<file path="src/rtl/load_store_unit.sv">
`default_nettype none
// ============================================================================
// Module  : load_store_unit
// Brief   : Load/store unit with alignment and range checks. Sub-doubleword
//           stores are done by read-modify-write on a 64-bit data memory.
// Rev     : 1.0
// ============================================================================
module load_store_unit #(
  parameter int DEPTH = 64
) (
  input  logic        CLK,
  input  logic        RST_N,
  input  logic        REQ_VALID,
  output logic        REQ_READY,
  input  logic        REQ_WRITE,
  input  logic [1:0]  REQ_SIZE,
  input  logic        REQ_SIGNED,
  input  logic [63:0] REQ_ADDR,
  input  logic [63:0] REQ_WDATA,
  output logic        RSP_VALID,
  input  logic        RSP_READY,
  output logic [63:0] RSP_DATA,
  output logic        RSP_ERR,
  output logic        MEM_READ,
  output logic        MEM_WRITE,
  output logic [63:0] MEM_ADDR,
  output logic [63:0] MEM_WR_DATA,
  input  logic [63:0] MEM_RD_DATA
);

  typedef enum logic [1:0] {
    IDLE  = 2'd0,
    READ  = 2'd1,
    WRITE = 2'd2,
    RESP  = 2'd3
  } state_t;

  state_t      r_state;
  state_t      w_next;

  logic        r_write;
  logic [1:0]  r_size;
  logic        r_signed;
  logic [63:0] r_addr;
  logic [63:0] r_wdata;
  logic [63:0] r_word;
  logic [63:0] r_rsp_data;
  logic        r_err;

  logic        w_misaligned;
  logic        w_in_range;
  logic        w_legal;
  logic        w_accept;
  logic [5:0]  w_shift;
  logic [63:0] w_size_mask;
  logic [63:0] w_rd_shifted;
  logic [63:0] w_load_data;
  logic [63:0] w_merged;

  always_comb begin
    w_misaligned = 1'b0;
    case (REQ_SIZE)
      2'b01:   w_misaligned = REQ_ADDR[0];
      2'b10:   w_misaligned = |REQ_ADDR[1:0];
      2'b11:   w_misaligned = |REQ_ADDR[2:0];
      default: w_misaligned = 1'b0;
    endcase
  end

  assign w_in_range = (REQ_ADDR[63:3] < 61'(DEPTH));
  assign w_legal    = !w_misaligned && w_in_range;
  assign w_accept   = (r_state == IDLE) && REQ_VALID;

  // Byte lane offset and size mask of the registered request
  assign w_shift = {r_addr[2:0], 3'b000};

  always_comb begin
    w_size_mask = '1;
    case (r_size)
      2'b00:   w_size_mask = 64'h0000_0000_0000_00FF;
      2'b01:   w_size_mask = 64'h0000_0000_0000_FFFF;
      2'b10:   w_size_mask = 64'h0000_0000_FFFF_FFFF;
      default: w_size_mask = '1;
    endcase
  end

  assign w_rd_shifted = MEM_RD_DATA >> w_shift;

  always_comb begin
    w_load_data = w_rd_shifted;
    case (r_size)
      2'b00:   w_load_data = {{56{r_signed & w_rd_shifted[7]}},  w_rd_shifted[7:0]};
      2'b01:   w_load_data = {{48{r_signed & w_rd_shifted[15]}}, w_rd_shifted[15:0]};
      2'b10:   w_load_data = {{32{r_signed & w_rd_shifted[31]}}, w_rd_shifted[31:0]};
      default: w_load_data = w_rd_shifted;
    endcase
  end

  // A doubleword store has a full mask and zero shift, so it reduces to r_wdata
  assign w_merged = (r_word & ~(w_size_mask << w_shift)) |
                    ((r_wdata & w_size_mask) << w_shift);

  always_ff @(posedge CLK or negedge RST_N) begin
    if (!RST_N) r_state <= IDLE;
    else        r_state <= w_next;
  end

  always_comb begin
    w_next      = r_state;
    REQ_READY   = 1'b0;
    RSP_VALID   = 1'b0;
    RSP_DATA    = '0;
    RSP_ERR     = 1'b0;
    MEM_READ    = 1'b0;
    MEM_WRITE   = 1'b0;
    MEM_ADDR    = '0;
    MEM_WR_DATA = '0;
    case (r_state)
      IDLE: begin
        REQ_READY = 1'b1;
        if (REQ_VALID) begin
          if (!w_legal)                             w_next = RESP;
          else if (REQ_WRITE && REQ_SIZE == 2'b11)  w_next = WRITE;
          else                                      w_next = READ;
        end
      end
      READ: begin
        MEM_READ = 1'b1;
        MEM_ADDR = {3'b000, r_addr[63:3]};
        w_next   = r_write ? WRITE : RESP;
      end
      WRITE: begin
        MEM_WRITE   = 1'b1;
        MEM_ADDR    = {3'b000, r_addr[63:3]};
        MEM_WR_DATA = w_merged;
        w_next      = RESP;
      end
      RESP: begin
        RSP_VALID = 1'b1;
        RSP_DATA  = r_rsp_data;
        RSP_ERR   = r_err;
        MEM_ADDR  = {3'b000, r_addr[63:3]};
        if (RSP_READY) w_next = IDLE;
      end
      default: w_next = IDLE;
    endcase
  end

  always_ff @(posedge CLK or negedge RST_N) begin
    if (!RST_N) begin
      r_write    <= 1'b0;
      r_size     <= 2'b00;
      r_signed   <= 1'b0;
      r_addr     <= '0;
      r_wdata    <= '0;
      r_word     <= '0;
      r_rsp_data <= '0;
      r_err      <= 1'b0;
    end else begin
      if (w_accept) begin
        r_write    <= REQ_WRITE;
        r_size     <= REQ_SIZE;
        r_signed   <= REQ_SIGNED;
        r_addr     <= REQ_ADDR;
        r_wdata    <= REQ_WDATA;
        r_word     <= '0;
        r_rsp_data <= '0;
        r_err      <= !w_legal;
      end
      if (r_state == READ) begin
        if (r_write) r_word     <= MEM_RD_DATA;
        else         r_rsp_data <= w_load_data;
      end
    end
  end

endmodule
`default_nettype wire

</file>
<file path="config.mk">
export PLATFORM = asap7
export DESIGN_NAME = load_store_unit
export DESIGN_NICKNAME = d
export VERILOG_FILES = /design/src/rtl/load_store_unit.sv
export SDC_FILE = /design/constraint.sdc
export NUM_CORES = 1
export LEC_CHECK = 0
export BUFFER_PORTS_ARGS = -buffer_cell BUFx2_ASAP7_75t_R
export CORE_MARGIN = 1.2
export CORE_UTILIZATION = 40
export CORNER = BC
export CTS_CLUSTER_DIAMETER = 25
export DETAILED_ROUTE_END_ITERATION = 8
export GPL_ROUTABILITY_DRIVEN = 1
export SLEW_MARGIN = 10
export SYNTH_ARGS = -nofsm -noshare
export SYNTH_HDL_FRONTEND = slang
export SYNTH_SLANG_ARGS = --single-unit
</file>
<file path="constraint.sdc">
# times in ps, capacitances in fF
create_clock -name CLK -period 540 [get_ports CLK]
set_input_delay 81 -clock CLK [delete_from_list [all_inputs] [get_ports CLK]]
set_output_delay 81 -clock CLK [all_outputs]
set_load 0.5 [all_outputs]
</file>
# Word-level counts from Yosys, hierarchy flattened
# Index checks and enable logic that the tools add are counted.
[word_totals] reg_bits=263 in_bits=200 output_inout_bits=197 word_cells=64
[op_classes] n_lt_le_gt_ge=1 n_eq_ne=10 shifts=3 n_mux=23 bitwise_logic=7 reduce_logical=11
[ops] cell="$mux 64" count=8
[ops] cell="$pmux 64 s3" count=2
[ops] cell="$and 64x64->64" count=2
[ops] cell="$shl 64x6->64" count=2
[ops] cell="$not 64->64" count=1
[ops] cell="$or 64x64->64" count=1
[ops] cell="$shr 64x6->64" count=1
[ops] cell="$lt 61x7->1 const B" count=1
[ops] cell="$mux 61" count=1
[ops] cell="$eq 2x2->1 const B" count=5
[ops] cell="$mux 2" count=4
[ops] cell="$pmux 2 s4" count=1
[ops] cell="$eq 2x1->1 const B" count=3
[ops] cell="$mux 1" count=6
[ops] cell="$reduce_or 3->1" count=2
[ops] cell="$logic_not 2->1" count=2
[ops] cell="$ne 2x2->1 const B" count=2
[ops] cell="$and 1x1->1" count=3
[ops] cell="$logic_and 1x1->1" count=3
[ops] cell="$pmux 1 s3" count=1
[ops] cell="$logic_not 1->1" count=2
[ops] cell="$reduce_and 2->1" count=1
[ops] cell="$reduce_or 2->1" count=1

# Depth between registers and ports, before layout
# Gate-level depths: netlist of the first run.
[logic_depth] depth_word=7 ltp_mapped=10 ltp_nobuf=6

# Worst setup path after synthesis of the first run
# OpenSTA, ideal clock, no wires.
[synth_path] kind="register -> output" from="reg r_addr[0]" to="out MEM_WR_DATA[32]" arrival_ps=204.0 t_required_ps=459.0 path_slack_ps=255.0 path_stages_with_launch=10 n_path_buf=4 cell_sequence="DFFASRHQNx1 BUFx6f BUFx3 BUFx3 AND2x2 OA21x2 AO21x1 BUFx2 OAI22x1 OA21x2"
[synth_via] elab_chain_len=5 elab_cells_between_ends=6 classes_between="shift (2); mux (1); bitwise (3)"
[synth_lines] element="start: declaration" line="44" source="logic [63:0] r_addr;"
[synth_lines] element="start signal: assignment" line="154" source="r_addr <= '0;"
[synth_lines] element="start signal: assignment" line="164" source="r_addr <= REQ_ADDR;"
[synth_lines] element="$shl 64x6->64" line="100" source="assign w_merged = (r_word & ~(w_size_mask << w_shift)) |"
[synth_lines] element="$not 64->64" line="100"
[synth_lines] element="$and 64x64->64" line="100"
[synth_lines] element="$or 64x64->64 (*)" line="100"
[synth_lines] element="$mux 64 (*)" line="118" source="case (r_state)"
[synth_lines] element="end: declaration" line="27" source="output logic [63:0] MEM_WR_DATA,"
# Every way passes the cells marked *; elsewhere a longest branch is shown, timed or not.

# Worst setup path in the final report of the first run
[layout_path] from="reg r_addr[0]" to="out MEM_WR_DATA[51]"
# The elaborated chain is that of the path after synthesis.

==> flow_summary.yaml, run 1 <==
clocking:
  cts.repair.resized: 0
  postCtsHoldBufs: 0
  worst_setup_hold_path_clk_slew_ps: 16
  clock_tree_from_tritoncts: "done"
  cts_made_buffers: 16
  cts.sinks: 263
  clock_tree.root_cell: "BUFx8_ASAP7_75t_R"
  worstSkewPairLatency_ps: 67
  clockBufferDepth: 3
  clock_tree.htree_level_count: 1
  cts.repair_timing.setup_buffer_count: 0
sta:
  worstMarginPinSlew_ps: 239.9
  max_slew_margin: 0.2504
  hold_viol_final: 0
  final_max_slew_viol_count: 0
  maxClockFrequency_ghz: 2.221
  setup_viol_count_final: 0
  slack_of_the_critical_path_ps: 89.83
  grt_setup_unrepaired: "no"
  final_min_period_over_clock_period: 0.8337
  final.setup.tns_ps: 0
  fin_worst_skew_ps: 7.209
  period_minus_slack_ps: 450.2
logic_synthesis:
  synthesized_flop_and_latch_total: 263
  leading_area_contributor_after_synthesis: "DFFASRHQNx1_ASAP7_75t_R"
  synth_fa_ha_area_frac: 0
  seq_area_frac_synth: 0.3931
  synth_simple_gate_area_share: 0.2197
  ys_types: 34
  yosys.area_share.xor_xnor: 0
  synth_area_per_cell_um2: 0.1304
  synth.top_cell.area_share: 0.3931
  synth_comb_area_leader: "compound AO/OA/AOI/OAI gates"
  warning_count_from_the_yosys_run: 1
  syn-instance-count: 1944
  synth_compound_gate_area_share: 0.3080
  synth_area_leaders: "DFFASRHQNx1_ASAP7_75t_R, NOR2x1_ASAP7_75t_R, AO21x1_ASAP7_75t_R"
  syn-cell-area_um2: 253.6
worst_setup_path:
  crit_family: "compound AO/OA/AOI/OAI gates"
  worstPathBufferInverterCount: 2
  worst-endpoint-arrival_ps: 369
  ff2ff_setup_slack_ps: 147
  timing.critical_path.from_type: "flip-flop"
  critical_path_cell_count: 7
  crit_path_max_incr_delay_ps: 90
  critical_path.endpoint_type: "output pin"
  critPathRequiredTime_ps: 459
  critical-path-slowest-cell: "DFFASRHQNx1_ASAP7_75t_R"
  crit_type: "reg2out"
  timing.critical_path.fanout_max: 49
  worst_r2r_path_depth: 7
  cells_along_the_critical_path: "INVx3 > AO21x1 > AOI22x1 > OA211x2 > NOR2x1 > OA21x2 > BUFx2"
power:
  power.density_nw_per_um2: 17710
  total_power_uw: 5251
  p_leak_uw: 0.1435
  peakVddDrop_v: 0.005244
final_layout:
  layout-drive-gt1-share: 0.3367
  final_core_utilization: 0.4753
  layout.cells.most_common: "BUFx2_ASAP7_75t_R"
  fillerInstances: 3342
  most-common-layout-cells: "BUFx2_ASAP7_75t_R, NOR2x1_ASAP7_75t_R, DFFASRHQNx1_ASAP7_75t_R, TIEHIx1_ASAP7_75t_R, AO21x1_ASAP7_75t_R"
  antennaDiodeCount: 0
  layout-area-overhead-vs-synth_pct: 16.90
  final_net_count: 2665
  multiInputGateArea_um2: 133.9
  register_area_um2: 99.70
floorplan:
  row_count: 92
  coreArea_um2: 623.7
  ioPinCount: 397
  floorplan.die.height_um: 27.58
  floorplan.die.width_um: 27.58
  initial_core_util: 0.4066
  dieArea_um2: 760.5
routing:
  vias_per_cell: 7.878
  drt-total-wl_mm: 8.212
  remaining_drc_errors: 0
  dr_wl_m3_mm: 3.815
  wirelength_m2_mm: 2.933
  ant_nets: 0
  route.detailed.wl_per_inst_um: 3.036
  total_number_of_vias: 21311
  m4WireLength_mm: 1.041
  detail_route.iter0.violations: 688
  drt-pass1-iter-count: 6
placement:
  port_buffers: 393
  final_weighted_congestion_of_routability_driven_global_placement: 0.6253
  place.detailed.hpwl_mm: 6.303
  placement.setup.worst_slack_ps: 172.4
run:
  cap_violations: 0
status:
  status: "finished clean"
grt:
  grt_max_degree: 95
  gr-total-overflow: 0
  grt_pass1_vias: 18673
  groute.usage.overall: 0.1242
  grt_pass1_wl_mm: 11.79
min_path:
  holdPathStages: 2
  min-delay-path-class: "in2reg"
## cells by family (layout without fill, tap and decap cells)
logic type             count (synthesis)  in the layout
DFF                                  263            263
and+or+nand+nor                      631            631
AOI/OAI and AO/OA                    723            723
other                                  2            266
buffers and inverters                325            591
## worst register-to-register path, stage delays in order, from the launching register on
cell	delay (ps)
DFFASRHQNx1_ASAP7_75t_R	90
INVx3_ASAP7_75t_R	53
BUFx3_ASAP7_75t_R	87
OA211x2_ASAP7_75t_R	77
AOI211x1_ASAP7_75t_R	18
AOI21x1_ASAP7_75t_R	15
OA21x2_ASAP7_75t_R	25
OAI21x1_ASAP7_75t_R	9
## Yosys cell counts
master                   number
TIELOx1_ASAP7_75t_R           1
AND3x1_ASAP7_75t_R           34
NOR2x1_ASAP7_75t_R          289
OR4x1_ASAP7_75t_R            16
NAND3x1_ASAP7_75t_R           1
OA222x2_ASAP7_75t_R           9
AO32x1_ASAP7_75t_R           87
AND5x1_ASAP7_75t_R            1
AND2x2_ASAP7_75t_R          153
INVx3_ASAP7_75t_R             1
OR5x1_ASAP7_75t_R             4
OR3x1_ASAP7_75t_R            28
OR4x2_ASAP7_75t_R             1
OAI21x1_ASAP7_75t_R          66
OR2x2_ASAP7_75t_R            21
AO221x1_ASAP7_75t_R          20
INVx1_ASAP7_75t_R           143
AND4x1_ASAP7_75t_R            1
BUFx2_ASAP7_75t_R           169
NAND2x1_ASAP7_75t_R          81
AOI221x1_ASAP7_75t_R          3
OAI22x1_ASAP7_75t_R          19
OR3x2_ASAP7_75t_R             1
AOI211x1_ASAP7_75t_R         15
AO21x1_ASAP7_75t_R          251
AOI22x1_ASAP7_75t_R           2
BUFx6f_ASAP7_75t_R            5
AO22x1_ASAP7_75t_R           15
BUFx3_ASAP7_75t_R             7
OA211x2_ASAP7_75t_R          60
DFFASRHQNx1_ASAP7_75t_R     263
AOI21x1_ASAP7_75t_R          40
TIEHIx1_ASAP7_75t_R           1
OA21x2_ASAP7_75t_R          136
## sequential cells by signal (all words and copies together) (netlist names)
name / cells
r_signed: 1
r_state: 2
r_write: 1
r_addr: 64
r_err: 1
r_wdata: 64
r_size: 2
r_rsp_data: 64
r_word: 64
## worst paths after layout
path / startpoint / end
max in group asynchronous: RST_N / r_word[35]
worst min register to register: r_rsp_data[0] / r_rsp_data[0]
worst min-delay path: REQ_WDATA[9] / r_wdata[9]
min in group asynchronous: RST_N / r_addr[53]
worst max-delay path: r_addr[0] / MEM_WR_DATA[51]
worst max register to register: r_addr[0] / r_rsp_data[12]
## report_power, final
part / leakage [uW] / internal (uW) / switching [uW]
sequential: 0.0296 / 1170 / 344
combinational: 0.108 / 1540 / 1610
clock: 0.00622 / 312 / 275
## through the flow
step           std cells  instance area, um2  hold slack (ps)
5_1_grt             2705               296.5            20.86
4_1_cts             2705               296.5            20.62
3_3_place_gp        2678               289.8            46.28
6_report            2705               296.5            24.81
3_5_place_dp        2678               289.8            46.44
2_1_floorplan       2208               265.1            44.66
## layout make-up
cell class | instances | area share
Multi-Input combinational cell | 1354 | 0.4518
Sequential cell | 263 | 0.3363
Timing Repair Buffer | 420 | 0.1061
Tie cell | 266 | 0.03925
Tap cell | 231 | 0.02272
Inverter | 144 | 0.02144
Clock buffer | 22 | 0.01992
Clock inverter | 5 | 0.002410
## routing by layer
layer / vias to the layer above / share of wire / GRT usage
M1: 7484 / - / -
M2: 11822 / 0.36 / 0.2918
M3: 1683 / 0.46 / 0.2413
M4: 316 / 0.13 / 0.04032
M5: 6 / 0.051 / 0.03733
M6: 0 / 0.00037 / 0
M7: - / 0 / 0
Power figures use the tool's default switching activity.
==> inputs of run 2 (changes only) <==
==> constraint.sdc (replaced) <==
# times in ps, capacitances in fF
create_clock -name CLK -period 400 [get_ports CLK]
set_input_delay 60 -clock CLK [delete_from_list [all_inputs] [get_ports CLK]]
set_output_delay 60 -clock CLK [all_outputs]
set_load 0.5 [all_outputs]
==> run 2 against run 1 <==
Effect of this change: clock power is 37% higher; sequential power rose by 33%; highest routed layer is now M5; non-clock buffer count rose by 17; flip-flop and latch count is the same; wire length is essentially flat; largest power group unchanged; largest cell class unchanged; die area is the same; register-to-register slack got worse by 91 ps; combinational power rose by 37%; via count is 0.35% higher.
==> flow_summary.yaml, run 2 (synthesis results as in run 1) <==
status:
  status: "finished clean"
sta:
  worstMarginPinSlew_ps: 205.4
  final_max_slew_viol_count: 0
  fin_worst_skew_ps: 6.626
  final.setup.tns_ps: 0
  period_minus_slack_ps: 388.5
  grt_setup_unrepaired: "no"
  hold_slack_ps: 3.013
  max_slew_margin: 0.3581
  setup_viol_count_final: 0
  maxClockFrequency_ghz: 2.574
  hold_viol_final: 0
  final_min_period_over_clock_period: 0.9714
power:
  power.density_nw_per_um2: 23810
  total_power_uw: 7124
  p_leak_uw: 0.1459
  peakVddDrop_v: 0.006520
grt:
  grt_max_degree: 137
  groute.usage.overall: 0.1240
  grt_pass1_vias: 18458
  gr-total-overflow: 0
  grt_pass1_wl_mm: 11.79
routing:
  vias_per_cell: 7.853
  dr_wl_m3_mm: 3.879
  remaining_drc_errors: 0
  m4WireLength_um: 949
  drt-pass1-iter-count: 4
  detail_route.iter0.violations: 743
  ant_nets: 0
  wirelength_m2_mm: 3.003
  total_number_of_vias: 21385
  route.detailed.wl_per_inst_um: 3.019
  drt-total-wl_mm: 8.220
final_layout:
  layout.cells.most_common: "BUFx2_ASAP7_75t_R"
  final_net_count: 2683
  most-common-layout-cells: "BUFx2_ASAP7_75t_R, NOR2x1_ASAP7_75t_R, DFFASRHQNx1_ASAP7_75t_R, TIEHIx1_ASAP7_75t_R, AO21x1_ASAP7_75t_R"
  antennaDiodeCount: 0
  layout-drive-gt1-share: 0.3415
  layout-area-overhead-vs-synth_pct: 17.99
  finalNonFillerCells: 2723
floorplan:
  initial_core_util: 0.4066
  dieArea_um2: 760.5
  floorplan.die.width_um: 27.58
  row_count: 92
  floorplan.die.height_um: 27.58
  ioPinCount: 397
  coreArea_um2: 623.7
clocking:
  cts.sinks: 263
  worst_setup_hold_path_clk_slew_ps: 21
  worstSkewPairLatency_ps: 66
  cts_made_buffers: 17
  clock_tree.root_cell: "BUFx8_ASAP7_75t_R"
  clockBufferDepth: 3
  cts.repair_timing.setup_buffer_count: 0
  clock_tree.htree_level_count: 1
  clock_tree_from_tritoncts: "done"
worst_setup_path:
  critPathRequiredTime_ps: 340
  worst-endpoint-arrival_ps: 329
  ff2ff_setup_slack_ps: 57
  critical_path.endpoint_type: "output pin"
  critPathLaunch: "r_addr[0]"
  regToRegStartpoint: "r_addr[0]"
  timing.critical_path.fanout_max: 65
  crit_type: "reg2out"
  timing.critical_path.from_type: "flip-flop"
placement:
  final_weighted_congestion_of_routability_driven_global_placement: 0.6064
  port_buffers: 393
  numPlacedInstances: 2685
  place.detailed.hpwl_mm: 6.310
min_path:
  min-delay-path-class: "in2reg"
  timing.hold.worst.start: "REQ_ADDR[8]"
run:
  cap_violations: 0
-- run 2: cell type report --
cell class | instances | area [um2]
clock buffers | 22 | 5.803
clock inverters | 6 | 1.312
fillers | 3382 | 324.5
inverters | 144 | 6.357
multi-input cells | 1354 | 133.9
flip-flops and latches | 263 | 99.70
well taps | 231 | 6.736
tie cells | 266 | 11.63
repair buffers | 437 | 33.72
-- run 2: final timing paths --
kind,endpoint,depth (start not counted)
hold / removal,r_addr[8],2
max in group asynchronous,r_word[14],4
setup / recovery,MEM_WR_DATA[21],8
hold reg to reg,r_rsp_data[4],2
min in group asynchronous,r_rsp_data[60],2
setup reg to reg,r_rsp_data[34],6
-- run 2: layer usage --
layer | global-route usage | share of wire | up-vias
M7 | 0 | 0 | -
M6 | 0 | 0 | 0
M5 | 0.03269 | 0.047 | 0
M3 | 0.2448 | 0.47 | 1699
M1 | - | - | 7520
M4 | 0.03795 | 0.12 | 281
M2 | 0.2926 | 0.37 | 11885
-- run 2: critical path, stage by stage, from the launching register on --
cell                     delay (ps)
DFFASRHQNx1_ASAP7_75t_R          53
BUFx6f_ASAP7_75t_R               31
OR2x2_ASAP7_75t_R                44
NAND2x1_ASAP7_75t_R              13
OA211x2_ASAP7_75t_R              38
NOR2x1_ASAP7_75t_R               13
AO21x1_ASAP7_75t_R               19
AND2x2_ASAP7_75t_R               16
BUFx2_ASAP7_75t_R                13
-- run 2: report_power, final --
group,internal [uW],switching [uW],total (uW),leakage (uW)
sequential,1580,431,2010,0.0296
clock,419,385,804,0.00633
combinational,2100,2210,4310,0.110
-- run 2: repair_timing --
item	in CTS	in global routing
hold buffers	0	8
gates resized for setup	0	2
endpoints found under the setup margin	0	44
hold endpoints to repair	0	9
-- run 2: per-stage QoR --
stage	instance area, um2	utilization	worst slack [ps]
after CTS	298.1	0.4779	16.54
after global routing	299.2	0.4797	4.642
final	299.2	0.4797	11.46
after floorplan	265.1	-	136.0
after global placement	291.0	0.4665	69.00
after detailed placement	291.0	0.4665	59.38
==> inputs of run 3 (changes only) <==
--- a/config.mk
+++ b/config.mk
@@ -7,11 +7,12 @@
 export LEC_CHECK = 0
 export BUFFER_PORTS_ARGS = -buffer_cell BUFx2_ASAP7_75t_R
 export CORE_MARGIN = 1.2
-export CORE_UTILIZATION = 40
+export CORE_UTILIZATION = 51
 export CORNER = BC
-export CTS_CLUSTER_DIAMETER = 25
+export CTS_CLUSTER_DIAMETER = 8
 export DETAILED_ROUTE_END_ITERATION = 8
 export GPL_ROUTABILITY_DRIVEN = 1
+export PLACE_DENSITY = 0.79
 export SLEW_MARGIN = 10
 export SYNTH_ARGS = -nofsm -noshare
 export SYNTH_HDL_FRONTEND = slang
==> run 3 against run 2 <==
Effect of this change: sequential share of layout area fell by 0.74 points; clock skew is 0.53 ps higher; fmax decreased by 0.18%; via count rose by 2.4%; sequential power barely moved; design area up 2.3%; utilization up 14 points; non-clock buffer count increased by 77; power increased by 3.2%; critical endpoint is now MEM_WR_DATA[2].
==> flow_summary.yaml, run 3 (synthesis results as in run 1) <==
status:
  status: "finished clean"
run:
  cap_violations: 0
sta:
  setup_viol_count_final: 0
  fin_worst_skew_ps: 7.160
  slack_of_the_critical_path_ps: 10.77
  hold_viol_final: 0
  worstMarginPinSlew_ps: 177.9
  final_max_slew_viol_count: 0
  final.setup.tns_ps: 0
  grt_setup_unrepaired: "no"
  period_minus_slack_ps: 389.2
  max_slew_margin: 0.4442
  maxClockFrequency_ghz: 2.569
  final_min_period_over_clock_period: 0.9731
final_layout:
  register_area_um2: 99.70
  layout.cells.most_common: "BUFx2_ASAP7_75t_R"
  layout-drive-gt1-share: 0.3646
  final_core_utilization: 0.6212
  antennaDiodeCount: 0
  final_net_count: 2765
  most-common-layout-cells: "BUFx2_ASAP7_75t_R, NOR2x1_ASAP7_75t_R, DFFASRHQNx1_ASAP7_75t_R, TIEHIx1_ASAP7_75t_R, AO21x1_ASAP7_75t_R"
  layout-area-overhead-vs-synth_pct: 20.66
  fillerInstances: 2571
  multiInputGateArea_um2: 133.9
power:
  net-switching-power_uw: 3102
  power_frac_seq: 0.274
  p_leak_uw: 0.1517
  power.clock.fraction: 0.142
  power.combinational.fraction: 0.584
  power.density_nw_per_um2: 24030
  netSwitchingFraction: 0.4219
  peakVddDrop_v: 0.009718
  internal_power_uw: 4250
worst_setup_path:
  worst-endpoint-arrival_ps: 329
  timing.critical_path.from_type: "flip-flop"
  timing.critical_path.fanout_max: 66
  crit_type: "reg2out"
  critPathRequiredTime_ps: 340
  critical_path.endpoint_type: "output pin"
placement:
  final_weighted_congestion_of_routability_driven_global_placement: 0.6428
  placement.setup.worst_slack_ps: 67.68
  port_buffers: 393
  place.detailed.hpwl_mm: 5.986
floorplan:
  floorplan.die.width_um: 24.70
  dieArea_um2: 610.0
  initial_core_util: 0.5148
  ioPinCount: 397
  row_count: 82
  floorplan.die.height_um: 24.70
  coreArea_um2: 492.6
routing:
  remaining_drc_errors: 0
  dr_wl_m3_mm: 3.677
  route.detailed.wl_per_inst_um: 2.830
  vias_per_cell: 7.975
  drt-total-wl_mm: 7.769
  wirelength_m2_mm: 2.318
  total_number_of_vias: 21892
  drt-pass1-iter-count: 4
  m4WireLength_mm: 1.243
  detail_route.iter0.violations: 815
  ant_nets: 0
clocking:
  cts_made_buffers: 22
  clock_tree.htree_level_count: 1
  worst_setup_hold_path_clk_slew_ps: 20
  cts.sinks: 263
  clockBufferDepth: 3
  clock_tree.root_cell: "BUFx8_ASAP7_75t_R"
  clock_tree_from_tritoncts: "done"
  worstSkewPairLatency_ps: 72
grt:
  groute.usage.overall: 0.1466
  grt_max_degree: 111
  gr-total-overflow: 0
  grt_pass1_vias: 19238
  grt_pass1_wl_mm: 11.34
min_path:
  min-delay-path-class: "in2reg"
[run 3: changes by cell type in the layout (fill, tap and decap cells not counted), sizes merged]
cell and delta:
BUF +83, CKINVDC +3, INV +3
[run 3: cell type report]
class / count / area share
flip-flops and latches: 263 / 0.3258
multi-input cells: 1354 / 0.4378
clock inverters: 12 / 0.009721
repair buffers: 514 / 0.1273
well taps: 164 / 0.01563
tie cells: 266 / 0.03803
clock buffers: 28 / 0.02492
inverters: 144 / 0.02082
[run 3: worst paths after layout]
kind,start,end,slack (ps),depth (start not counted)
max in group asynchronous,RST_N,r_word[21],267,4
hold reg to reg,r_rsp_data[4],r_rsp_data[4],46,2
min in group asynchronous,RST_N,r_addr[16],4,2
setup / recovery,r_addr[1],MEM_WR_DATA[2],11,5
setup reg to reg,r_addr[1],r_rsp_data[50],60,7
hold / removal,MEM_RD_DATA[35],r_word[35],3,2
[run 3: through the flow]
stage | total power, uW | cell area [um2] | cells | hold slack, ps
finish | 7352 | 306.0 | 2745 | 3.031
global route | 7554 | 306.0 | 2745 | 0.02548
CTS | 7296 | 304.4 | 2727 | 0.01057
detailed placement | 6236 | 288.9 | 2620 | 46.51
global placement | 6195 | 288.9 | 2620 | 46.22
floorplan | 5407 | 265.1 | 2208 | 43.10
[run 3: worst max-delay path, cell delays in order (launching register included)]
cell                     delay (ps)
DFFASRHQNx1_ASAP7_75t_R          71
BUFx6f_ASAP7_75t_R               41
AND3x1_ASAP7_75t_R               66
NAND2x1_ASAP7_75t_R              11
OA211x2_ASAP7_75t_R              29
BUFx2_ASAP7_75t_R                15
[run 3: power groups by stage]
stage	Clock [uW]	Combinational [uW]	Sequential (uW)
2_1_floorplan	0	3470	1930
3_3_place_gp	0	4170	2030
3_5_place_dp	0	4200	2030
4_1_cts	1050	4230	2010
5_1_grt	1080	4440	2030
6_report	1040	4300	2010
[run 3: timing repair]
| item | CTS | global route |
|---|---|---|
| setup endpoints to repair | 0 | 49 |
| setup buffers | 0 | 1 |
| gates resized for setup | 0 | 1 |
| hold endpoints to repair | 67 | 32 |
| hold buffers | 67 | 16 |
[run 3: layer usage]
metal | global-route usage | vias up | part of all wire
M7 | 0 | - | 0
M6 | 0 | 0 | 0.00026
M5 | 0.05852 | 4 | 0.068
M4 | 0.04721 | 375 | 0.16
M3 | 0.2890 | 2190 | 0.47
M2 | 0.3282 | 11632 | 0.30
M1 | - | 7691 | -
